### config.mk
export PLATFORM = ihp-sg13g2
export DESIGN_NAME = mealy_run_tracker
export DESIGN_NICKNAME = d
export VERILOG_FILES = /design/src/rtl/mealy_run_tracker.sv
export SDC_FILE = /design/constraint.sdc
export NUM_CORES = 1
export LEC_CHECK = 0
export ABC_AREA = 1
export BUFFER_PORTS_ARGS = -buffer_cell sg13g2_buf_2
export CORE_MARGIN = 22
export CORE_UTILIZATION = 28
export CTS_BUF_LIST = sg13g2_buf_4
export DETAILED_ROUTE_END_ITERATION = 10
export GPL_ROUTABILITY_DRIVEN = 0
export GPL_TIMING_DRIVEN = 0
export PLACE_DENSITY = 0.46
export RECOVER_POWER = 50
export SLEW_MARGIN = 20
export SYNTH_ARGS = -nofsm -noshare
export SYNTH_HDL_FRONTEND = slang
export SYNTH_SLANG_ARGS = --single-unit
export TNS_END_PERCENT = 20
### constraint.sdc
create_clock -name clk -period 3 [get_ports clk]
set_clock_uncertainty 0.1 [all_clocks]
set_input_delay 0.9 -clock clk [delete_from_list [all_inputs] [get_ports clk]]
set_output_delay 0.9 -clock clk [all_outputs]
set_load 0.01 [all_outputs]
### src/rtl/mealy_run_tracker.sv
// Multi-channel Mealy run-length tracker: per-channel run counters with combinational
// run/hit/run_end/last_len outputs and a registered saturating count of completed runs.
module mealy_run_tracker #(
   parameter int CH      = 4,
   parameter int MAX_RUN = 7,
   parameter int THRESH  = 3,
   parameter int WRAP    = 0,
   parameter int CNT_W   = 16,
   localparam int CW     = $clog2(MAX_RUN + 1)
) (
   input  logic                clk,
   input  logic                reset_n,
   input  logic                en,
   input  logic                clear,
   input  logic [CH-1:0]       in,
   output logic [CH*CW-1:0]    run,
   output logic [CH-1:0]       hit,
   output logic [CH-1:0]       run_end,
   output logic [CH*CW-1:0]    last_len,
   output logic [CNT_W-1:0]    runs_done
);

   localparam int EW = $clog2(CH + 1);
   localparam int SW = CNT_W + EW;
   localparam logic [CW-1:0] MAX_R = CW'(MAX_RUN);
   localparam logic [CW-1:0] THR   = CW'(THRESH);
   localparam logic [SW-1:0] CNT_MAX = SW'({CNT_W{1'b1}});

   logic [CW-1:0]    r_q [CH];
   logic [CW-1:0]    r_d [CH];
   logic [CNT_W-1:0] runs_done_q, runs_done_d;
   logic [EW-1:0]    ends_n;
   logic [SW-1:0]    sum;

   // Successor of a run length: clamp or wrap at MAX_RUN so r never overflows.
   function automatic logic [CW-1:0] next_len(input logic [CW-1:0] r);
      if (r == MAX_R) return (WRAP != 0) ? CW'(1) : MAX_R;
      return r + CW'(1);
   endfunction

   always_ff @(posedge clk or negedge reset_n) begin
      if (!reset_n) begin
         for (int c = 0; c < CH; c++) r_q[c] <= '0;
         runs_done_q <= '0;
      end else begin
         for (int c = 0; c < CH; c++) r_q[c] <= r_d[c];
         runs_done_q <= runs_done_d;
      end
   end

   always_comb begin
      for (int c = 0; c < CH; c++) r_d[c] = r_q[c];
      ends_n      = '0;
      sum         = '0;
      runs_done_d = runs_done_q;
      if (clear) begin
         for (int c = 0; c < CH; c++) r_d[c] = '0;
         runs_done_d = '0;
      end else if (en) begin
         for (int c = 0; c < CH; c++) begin
            r_d[c] = in[c] ? next_len(r_q[c]) : '0;
            ends_n = ends_n + EW'(run_end[c]);
         end
         sum = SW'(runs_done_q) + SW'(ends_n);
         runs_done_d = (sum > CNT_MAX) ? {CNT_W{1'b1}} : sum[CNT_W-1:0];
      end
   end

   // Mealy outputs are gated off during reset and during a clear cycle.
   always_comb begin
      run      = '0;
      hit      = '0;
      run_end  = '0;
      last_len = '0;
      if (reset_n && !clear) begin
         for (int c = 0; c < CH; c++) begin
            if (!en) begin
               run[c*CW +: CW] = r_q[c];
            end else if (in[c]) begin
               run[c*CW +: CW] = next_len(r_q[c]);
               hit[c]          = (next_len(r_q[c]) == THR) && (r_q[c] != THR);
            end else begin
               run_end[c]           = (r_q[c] != '0);
               last_len[c*CW +: CW] = r_q[c];
            end
         end
      end
   end

   assign runs_done = runs_done_q;

endmodule

==> results of run 1 <==
-- cells by family after synthesis --
| family | after synthesis |
|---|---|
| buffers and inverters | 48 |
| AOI/OAI and AO/OA | 56 |
| xor gates and xnor gates | 13 |
| DFF | 28 |
| and+or+nand+nor | 103 |
-- timing repair --
| item | in CTS | in global routing |
|---|---|---|
| setup buffers | 28 | 8 |
| gates resized for setup | 21 | 7 |
| setup endpoints to repair | 48 | 24 |
| pin swaps | 12 | 7 |
-- routing by layer --
metal | GRT usage (%) | up-vias
Metal5 | 0 | -
Metal4 | 0 | 0
Metal3 | 7.47 | 29
Metal2 | 11.8 | 846
Metal1 | - | 1021
-- flip-flops by register name, summed over array words and instances, names as in the netlist --
register and flops:
r_q 12, runs_done 16
-- metrics by stage --
stage	utilization, %	TNS, ps	instance area [um2]
floorplan	-	-2010	3350
global placement	33.6	-24570	3840
detailed placement	34.3	-36340	3920
CTS	38.3	-1510	4380
global route	38.6	-2390	4420
finish	38.6	0	4420
-- cells in the final DEF (no fill, tap or decap) --
cell and count:
nor2_1 21, inv_2 2, nand4_1 2, nand3b_1 1, nor2b_2 4, nand3_1 9, o21ai_1 27, and2_1 1
buf_2 56, xor2_1 1, a21oi_1 15, inv_1 38, nor3_2 3, buf_8 1, buf_4 6, nand2b_1 3
inv_8 1, buf_16 5, a21oi_2 14, nand2_2 3, nor2_2 4, dfrbpq_1 28, nor2b_1 3, buf_1 43
xnor2_1 12, nand2_1 43, nor3_1 6
-- power breakdown --
| group | internal [W] | switching, W | total, W |
|---|---|---|---|
| clock | 0.0000618 | 0.0000774 | 0.000140 |
| sequential | 0.000508 | 0.00000395 | 0.000512 |
| combinational | 0.0000280 | 0.0000357 | 0.0000637 |
-- worst paths after layout --
check	cells after the start	start	slack (ps)	end
max	26	clear	30	runs_done[11]
min	2	r_q[9]	220	r_q[9]
max reg2reg	22	r_q[11]	680	runs_done[11]
min reg2reg	2	r_q[9]	220	r_q[9]
max in group asynchronous	3	reset_n	1610	runs_done[6]
min in group asynchronous	2	reset_n	890	runs_done[9]
-- area by class of cell --
| class | instances | area (um2) | area share [%] |
|---|---|---|---|
| Buffer | 7 | 105 | 2.38 |
| Inverter | 41 | 240 | 5.42 |
| Sequential cell | 28 | 1370 | 31.1 |
| Timing Repair Buffer | 99 | 980 | 22.2 |
| Multi-Input combinational cell | 172 | 1650 | 37.3 |
| Clock buffer | 5 | 72.6 | 1.64 |
-- worst max-delay path: cells and delay by family --
| family | cells | cell delay [ps] |
|---|---|---|
| buf+inv | 10 | 710 |
| simple gates | 13 | 1100 |
| compound gates | 2 | 150 |
| xor+xnor | 1 | 100 |
==> flow_metrics.env, run 1 <==
export IMPL_cpMaxStageDelayCell="nand4_1"
export IMPL_routed_via_density=5.39
export IMPL_vias=1896
export IMPL_synth_cell_types=25
export IMPL_dp_slack_ps=-1650
export IMPL_cpMostUsedCell="buf_1"
export IMPL_io_pins=56
export IMPL_hpwl_mm=6.27
export IMPL_synth_compound_area_share_pct=17.6
export IMPL_peakVddDrop_uv=3060
export IMPL_metal2_length_mm=4.45
export IMPL_ant_nets=0
export IMPL_synth_flop_cell="dfrbpq_1"
export IMPL_grt_pass1_vias=1910
export IMPL_routed_wl_mm=8.10
export IMPL_cp_arrival_ps=2940
export IMPL_top_layer_used="Metal4"
export IMPL_antenna_found_initial=0
export IMPL_die_area_um2=23300
export IMPL_port_buffers=54
export IMPL_start_util_pct=28.8
export IMPL_critPathLaunchType="input pin"
export IMPL_synthToLayoutAreaGrowth_pct=34.0
export IMPL_synth_common_cells="45 x nand2_1, 38 x inv_1, 28 x dfrbpq_1, 27 x o21ai_1, 24 x nor2_1"
export IMPL_cts_tree="done"
export IMPL_dr_pass1_iters=4
export IMPL_grt_max_degree=9
export IMPL_synth_cell_area_um2=3290
export IMPL_drv_fanout=0
export IMPL_clk_pin_slew_ps=50
export IMPL_grt_setup_unrepaired="yes"
export IMPL_synth_mux_area_share_pct=0
export IMPL_postSynthCellCount=248
export IMPL_insertion_delay_ps=190
export IMPL_synth_largest_area_cell="dfrbpq_1"
export IMPL_synth_comb_area_leader="simple AND/OR/NAND/NOR gates"
export IMPL_antennaDiodeCount=0
export IMPL_worst_pin_slew_ps=252
export IMPL_routed_wl_metal3_mm=3.47
export IMPL_maxSlewHeadroom_pct=89.9
export IMPL_hold_viol_final=0
export IMPL_overflow=0
export IMPL_synth_warnings=1
export IMPL_ys_ff_latch=28
export IMPL_critPathMaxStageDelay_ps=160
export IMPL_drt_iter0_drc=70
export IMPL_drive_gt1_share_pct=28.1
export IMPL_final_cells=352
export IMPL_drv_slew=0
export IMPL_synthTopCellsByArea="dfrbpq_1 42%, nand2_1 9.9%, o21ai_1 7.4%"
export IMPL_synth_top_area_share_pct=41.6
export IMPL_clock_sinks=28
export IMPL_n_fill_cell=787
export IMPL_cts_hold_buf=0
export IMPL_dp_cells=314
export IMPL_die_w_um=152
export IMPL_wl_metal4_um=182
export IMPL_hold_path_class="reg2reg"
export IMPL_cp_required_ps=2970
export IMPL_synthMostInstantiatedCell="nand2_1"
export IMPL_fmax_mhz=337
export IMPL_worst_slack_ps=32.2
export IMPL_synth_xor_area_share_pct=5.73
export IMPL_grtUsageTotal_pct=4.68
export IMPL_powerDensity_nw_per_um2=162
export IMPL_wl_per_cell_um=23.0
export IMPL_cts_inserted_buffers=5
export IMPL_syn_avg_cell_area_um2=13.3
export IMPL_total_power_w=0.000716
export IMPL_path_class="in2reg"
export IMPL_grt_pass1_wl_mm=12.4
export IMPL_synth_simple_area_share_pct=25.8
export IMPL_timing_max_cap_violations=0
export IMPL_finalSetupViolations=0
export IMPL_hold_ws_ps=223
export IMPL_syn_nets=256
export IMPL_status="complete, no violations"
export IMPL_cts_buffer_depth=2
export IMPL_core_area_um2=11400
export IMPL_fin_crit_sh_pct=98.9
export IMPL_fp_dieH_um=152
export IMPL_final_nets=362
export IMPL_drc_errors=0
export IMPL_cp_end_kind="flip-flop"
export IMPL_cp_max_fo=6
export IMPL_htree_levels=2
export IMPL_p_leak_nw=452
export IMPL_rows=28
export IMPL_seq_area_frac_synth_pct=41.6
export IMPL_min_period_ps=2970
export IMPL_clockRootBuffer="buf_4"
export IMPL_taps=0
Note: power is estimated with default switching activity, not from simulation.
==> inputs of run 2 (changes only) <==
--- a/config.mk
+++ b/config.mk
@@ -8,12 +8,12 @@
 export ABC_AREA = 1
 export BUFFER_PORTS_ARGS = -buffer_cell sg13g2_buf_2
 export CORE_MARGIN = 22
-export CORE_UTILIZATION = 28
+export CORE_UTILIZATION = 49
 export CTS_BUF_LIST = sg13g2_buf_4
 export DETAILED_ROUTE_END_ITERATION = 10
 export GPL_ROUTABILITY_DRIVEN = 0
 export GPL_TIMING_DRIVEN = 0
-export PLACE_DENSITY = 0.46
+export PLACE_DENSITY = 0.76
 export RECOVER_POWER = 50
 export SLEW_MARGIN = 20
 export SYNTH_ARGS = -nofsm -noshare
==> run 2 against run 1 <==
Setup slack got worse by 120 ps. Largest cell class unchanged. Via count rose by 4.7%. Critical endpoint is now runs_done[4]. Wire length decreased by 0.21%. Combinational power is essentially flat. Clock-buffer cell count is the same. Critical path depth down 3. Largest power group unchanged. Non-clock buffer count grew 12. The flow now finishes with violations (setup timing). Global-route usage increased by 2.3 points. Maximum frequency decreased by 3.9%. Highest routed layer unchanged. Hold slack improved by 12 ps.
==> flow_metrics.env, run 2 (synthesized netlist as in run 1, its figures left out) <==
export IMPL_status="complete, but fails checks"
export IMPL_violations="setup timing"
export IMPL_powerDensity_nw_per_um2=159
export IMPL_start_util_pct=50.9
export IMPL_final_nets=374
export IMPL_drv_slew=0
export IMPL_cts_tree="done"
export IMPL_cts_hold_buf=0
export IMPL_fin_tns_setup_ps=-969
export IMPL_fin_crit_sh_pct=103
export IMPL_hold_path_class="reg2reg"
export IMPL_clk_pin_slew_ps=50
export IMPL_insertion_delay_ps=190
export IMPL_vias=1986
export IMPL_worst_slack_ps=-86.7
export IMPL_routed_wl_metal3_mm=3.29
export IMPL_taps=0
export IMPL_final_cell_mix="57 x buf_2, 54 x buf_1, 40 x nand2_1, 38 x inv_1, 28 x dfrbpq_1"
export IMPL_antennaDiodeCount=0
export IMPL_n_fill_cell=341
export IMPL_rr_worst_depth=19
export IMPL_hold_viol_final=0
export IMPL_die_area_um2=15900
export IMPL_grt_setup_unrepaired="yes"
export IMPL_hpwl_mm=5.74
export IMPL_core_area_um2=6480
export IMPL_die_w_um=126
export IMPL_critPathLaunchType="input pin"
export IMPL_grt_pass1_wl_mm=12.7
export IMPL_routed_wl_mm=8.08
export IMPL_grt_max_degree=9
export IMPL_cpMaxStageDelayCell="nand4_1"
export IMPL_peakVddDrop_uv=1490
export IMPL_wl_metal4_um=223
export IMPL_drv_fanout=0
export IMPL_grtUsageTotal_pct=6.99
export IMPL_worst_pin_slew_ps=233
export IMPL_cts_buffer_depth=2
export IMPL_finalSetupViolations=14
export IMPL_final_cells=364
export IMPL_min_period_ps=3090
export IMPL_cp_end_kind="flip-flop"
export IMPL_drt_iter0_drc=139
export IMPL_grt_pass1_vias=2005
export IMPL_cp_arrival_ps=3050
export IMPL_wl_per_cell_um=22.2
export IMPL_holdPathStages=2
export IMPL_p_leak_nw=149
export IMPL_drive_gt1_share_pct=28.6
export IMPL_critPathMaxStageDelay_ps=170
export IMPL_metal2_length_mm=4.57
export IMPL_synthToLayoutAreaGrowth_pct=36.6
export IMPL_fin_area_um2=4500
export IMPL_clockRootBuffer="buf_4"
export IMPL_fmax_mhz=324
export IMPL_ant_nets=0
export IMPL_antenna_found_initial=0
export IMPL_path_class="in2reg"
export IMPL_fp_dieH_um=126
export IMPL_cts_inserted_buffers=5
export IMPL_port_buffers=54
export IMPL_routed_via_density=5.46
export IMPL_cp_max_fo=8
export IMPL_timing_max_cap_violations=0
export IMPL_rows=21
export IMPL_cp_required_ps=2970
export IMPL_largest_reg_flops=16
export IMPL_drc_errors=0
export IMPL_dr_pass1_iters=4
export IMPL_maxSlewHeadroom_pct=90.7
export IMPL_htree_levels=2
export IMPL_clock_sinks=28
export IMPL_io_pins=56
export IMPL_layout_commonest_cell="buf_2"
export IMPL_cp_cell_sequence="buf_16 -> buf_8 -> inv_1 -> nor2_2 -> nand3_1 -> nor2b_2 -> nand2_2 -> nand2_1 -> nand2_2 -> nand3_1 -> a21oi_2 -> nor2b_2 -> nor2b_2 -> nor3_2 -> nand4_1 -> buf_2 -> nor3_2 -> nand4_1 -> nor3_2 -> nand3_1 -> buf_8 -> buf_2 -> a21oi_2"
export IMPL_overflow=0
export IMPL_place_area_um2=3920
export IMPL_dp_cells=314
-- run 2: changes by cell type in the layout (fill, tap and decap cells not counted), sizes merged --
| cell | delta |
|---|---|
| buf | +12 |
-- run 2: layer usage --
metal   global-route usage, %  vias to the layer above  share of wire [%]
Metal1                      -                     1042                  -
Metal2                   18.8                      900                 57
Metal3                   10.3                       44                 41
Metal4                      0                        0                2.8
Metal5                      0                        -                  0
-- run 2: final timing paths --
| path | start | end | slack, ps |
|---|---|---|---|
| max | reset_n | runs_done[4] | -90 |
| min | runs_done[15] | runs_done[14] | 240 |
| max reg2reg | r_q[9] | runs_done[4] | 530 |
| min reg2reg | runs_done[15] | runs_done[14] | 240 |
| max in group asynchronous | reset_n | runs_done[15] | 1620 |
| min in group asynchronous | reset_n | r_q[7] | 840 |
-- run 2: timing repair --
action / CTS / global route
endpoints found under the setup margin: 40 / 24
gates resized for setup: 22 / 11
pin swaps: 13 / 14
setup buffers: 45 / 9
-- run 2: cell type report --
| type | count | area [um2] | share of cell area [%] |
|---|---|---|---|
| clock buffers | 5 | 72.6 | 1.61 |
| flip-flops and latches | 28 | 1370 | 30.5 |
| inverters | 41 | 243 | 5.40 |
| repair buffers | 111 | 1050 | 23.3 |
| multi-input cells | 172 | 1660 | 36.9 |
| plain buffers | 7 | 105 | 2.34 |
-- run 2: through the flow --
step / utilization, % / total power, W / worst slack [ps] / hold WS, ps
floorplan: - / 0.000549 / -176 / 187
global placement: 59.2 / 0.000567 / -1060 / 203
detailed placement: 60.6 / 0.000571 / -1400 / 216
CTS: 68.7 / 0.000716 / -106 / 235
global route: 69.5 / 0.000737 / -285 / 252
finish: 69.5 / 0.000717 / -86.7 / 235
-- run 2: worst max-delay path: cells and delay by family --
family | cells | cell delay (ps)
AND/OR/NAND/NOR | 15 | 1500
buffers and inverters | 6 | 520
AO/OA/AOI/OAI | 2 | 150
-- run 2: power by group --
part	switching, W	internal, W
sequential	0.00000388	0.000508
combinational	0.0000366	0.0000274
clock	0.0000787	0.0000619
total	0.000119	0.000598
==> inputs of run 3 (changes only) <==
--- a/config.mk
+++ b/config.mk
@@ -8,12 +8,12 @@
 export ABC_AREA = 1
 export BUFFER_PORTS_ARGS = -buffer_cell sg13g2_buf_2
 export CORE_MARGIN = 22
-export CORE_UTILIZATION = 49
+export CORE_UTILIZATION = 55
 export CTS_BUF_LIST = sg13g2_buf_4
 export DETAILED_ROUTE_END_ITERATION = 10
 export GPL_ROUTABILITY_DRIVEN = 0
 export GPL_TIMING_DRIVEN = 0
-export PLACE_DENSITY = 0.76
+export PLACE_DENSITY = 0.81
 export RECOVER_POWER = 50
 export SLEW_MARGIN = 20
 export SYNTH_ARGS = -nofsm -noshare
==> constraint.sdc (replaced) <==
create_clock -name clk -period 3.12 [get_ports clk]
set_clock_uncertainty 0.1 [all_clocks]
set_input_delay 0.936 -clock clk [delete_from_list [all_inputs] [get_ports clk]]
set_output_delay 0.936 -clock clk [all_outputs]
set_load 0.01 [all_outputs]
==> run 3 against run 2 <==
The flow now finishes without violations. Critical endpoint is now runs_done[11]. Combinational power about the same. Via count up 0.40%. Hold slack improved by 2.0 ps. Register-to-register slack improved by 180 ps. Final area fell by 1.4%. Clock-buffer cell count unchanged. Sequential power is 4% lower. Global-route usage rose by 0.24 points. Clock power fell by 6%. Highest routed layer unchanged. Power fell by 3.8%. Largest power group unchanged. Core utilization rose by 6.5 points. Final cell count is 3.3% lower.
==> flow_metrics.env, run 3 (synthesized netlist as in run 1, its figures left out) <==
export IMPL_p_leak_nw=121
export IMPL_cts_tree="done"
export IMPL_insertion_delay_ps=190
export IMPL_layout_commonest_cell="buf_2"
export IMPL_fp_dieH_um=121
export IMPL_overflow=0
export IMPL_die_w_um=121
export IMPL_ant_nets=0
export IMPL_clockRootBuffer="buf_4"
export IMPL_r2r_slack_ps=710
export IMPL_routed_wl_metal3_mm=3.23
export IMPL_taps=0
export IMPL_htree_levels=2
export IMPL_fmax_mhz=323
export IMPL_clk_pin_slew_ps=50
export IMPL_min_period_ps=3090
export IMPL_rows=20
export IMPL_cts_inserted_buffers=5
export IMPL_clock_sinks=28
export IMPL_dr_pass1_iters=4
export IMPL_fin_crit_sh_pct=99.1
export IMPL_hold_ws_ps=237
export IMPL_antennaDiodeCount=0
export IMPL_hpwl_mm=5.75
export IMPL_utilization_pct=76.0
export IMPL_synthToLayoutAreaGrowth_pct=34.7
export IMPL_final_cell_mix="57 x buf_2, 43 x nand2_1, 41 x buf_1, 38 x inv_1, 28 x dfrbpq_1"
export IMPL_drive_gt1_share_pct=28.1
export IMPL_antenna_found_initial=0
export IMPL_status="complete, no violations"
export IMPL_drv_fanout=0
export IMPL_vias=1994
export IMPL_final_nets=362
export IMPL_cts_buffer_depth=2
export IMPL_wl_per_cell_um=22.5
export IMPL_wl_metal4_um=493
export IMPL_grt_pass1_vias=1870
export IMPL_drv_slew=0
export IMPL_grt_setup_unrepaired="yes"
export IMPL_worst_pin_slew_ps=250
export IMPL_routed_via_density=5.66
export IMPL_core_area_um2=5840
export IMPL_port_buffers=54
export IMPL_crit_end="runs_done[11]"
export IMPL_cp_arrival_ps=3060
export IMPL_cp_max_fo=3
export IMPL_finalSetupViolations=0
export IMPL_maxSlewHeadroom_pct=90.0
export IMPL_powerDensity_nw_per_um2=155
export IMPL_cp_end_kind="flip-flop"
export IMPL_peakVddDrop_uv=1900
export IMPL_grt_pass1_wl_mm=11.8
export IMPL_startpoint="clear"
export IMPL_die_area_um2=14700
export IMPL_cp_required_ps=3090
export IMPL_grt_max_degree=9
export IMPL_total_power_w=0.000690
export IMPL_rr_worst_depth=22
export IMPL_grtUsageTotal_pct=7.23
export IMPL_start_util_pct=56.4
export IMPL_hold_path_class="reg2reg"
export IMPL_timing_max_cap_violations=0
export IMPL_rr_endpoint="runs_done[11]"
export IMPL_drt_iter0_drc=126
export IMPL_critPathLaunchType="input pin"
export IMPL_drc_errors=0
export IMPL_routed_wl_mm=7.92
export IMPL_path_class="in2reg"
export IMPL_largest_reg_flops=16
export IMPL_io_pins=56
export IMPL_reg2reg_from="r_q[9]"
export IMPL_fin_tns_setup_ps=0
export IMPL_metal2_length_mm=4.19
export IMPL_hold_viol_final=0
==> run 3: cell types whose count changed in the layout (fill, tap and decap cells not counted), sizes merged <==
| cell | delta |
|---|---|
| buf | -12 |
==> run 3: layout make-up <==
type	count	area, um2
Multi-Input combinational cell	172	1640
Fill cell	259	1400
Sequential cell	28	1370
Timing Repair Buffer	99	1010
Inverter	41	243
Buffer	7	105
Clock buffer	5	72.6
==> run 3: worst min path at each step <==
| stage | start | endpoint | slack [ps] | depth (start not counted) |
|---|---|---|---|---|
| CTS | r_q[9] | r_q[9] | 230 | 2 |
| finish | r_q[9] | r_q[9] | 240 | 2 |
| floorplan | r_q[9] | r_q[9] | 190 | 2 |
| global placement | runs_done[15] | runs_done[15] | 210 | 2 |
| global route | r_q[9] | r_q[9] | 270 | 2 |
| detailed placement | r_q[9] | r_q[9] | 210 | 2 |
==> run 3: per-stage QoR <==
| stage | area [um2] | std cells | worst slack (ps) |
|---|---|---|---|
| 6_report | 4440 | 352 | 28.5 |
| 5_1_grt | 4440 | 352 | -176 |
| 4_1_cts | 4270 | 342 | 14.1 |
| 3_5_place_dp | 3920 | 314 | -1310 |
| 3_3_place_gp | 3840 | 302 | -965 |
| 2_1_floorplan | 3350 | 248 | -91.7 |
==> run 3: what timing repair did <==
| action | in CTS | in global routing |
|---|---|---|
| gates resized for setup | 15 | 10 |
| endpoints found under the setup margin | 38 | 16 |
| pin swaps | 11 | 13 |
| endpoints found under the hold margin | 0 | 0 |
| setup buffers | 24 | 10 |
| hold buffers | 0 | 0 |
==> run 3: worst max-delay path, cell delays in order <==
cell     delay [ps]
buf_16           60
buf_16           70
inv_8            20
nand3_1          60
buf_2           130
buf_8            90
nor2b_1          50
nand2_1          60
nand2_2          60
nand3_1         130
nand3_1         100
a21oi_2          80
nor2b_2          60
nor2b_2          40
nor3_2           80
nand4_1         100
buf_2           110
nor3_2           90
buf_1            90
buf_1            60
buf_1            60
buf_1            70
buf_1            90
nand2_1          80
nor2_1           80
xnor2_1         110
a21oi_2          70
==> run 3: power breakdown <==
group	internal (W)	switching, W
clock network	0.0000594	0.0000736
logic	0.0000284	0.0000354
registers	0.000489	0.00000374
total	0.000577	0.000113
==> run 3: layer usage <==
| metal | track usage, % | vias to the layer above | part of all wire [%] |
|---|---|---|---|
| Metal5 | 0 | - | 0 |
| Metal4 | 0 | 0 | 6.2 |
| Metal3 | 10.5 | 73 | 41 |
| Metal2 | 19.7 | 897 | 53 |
| Metal1 | - | 1024 | - |
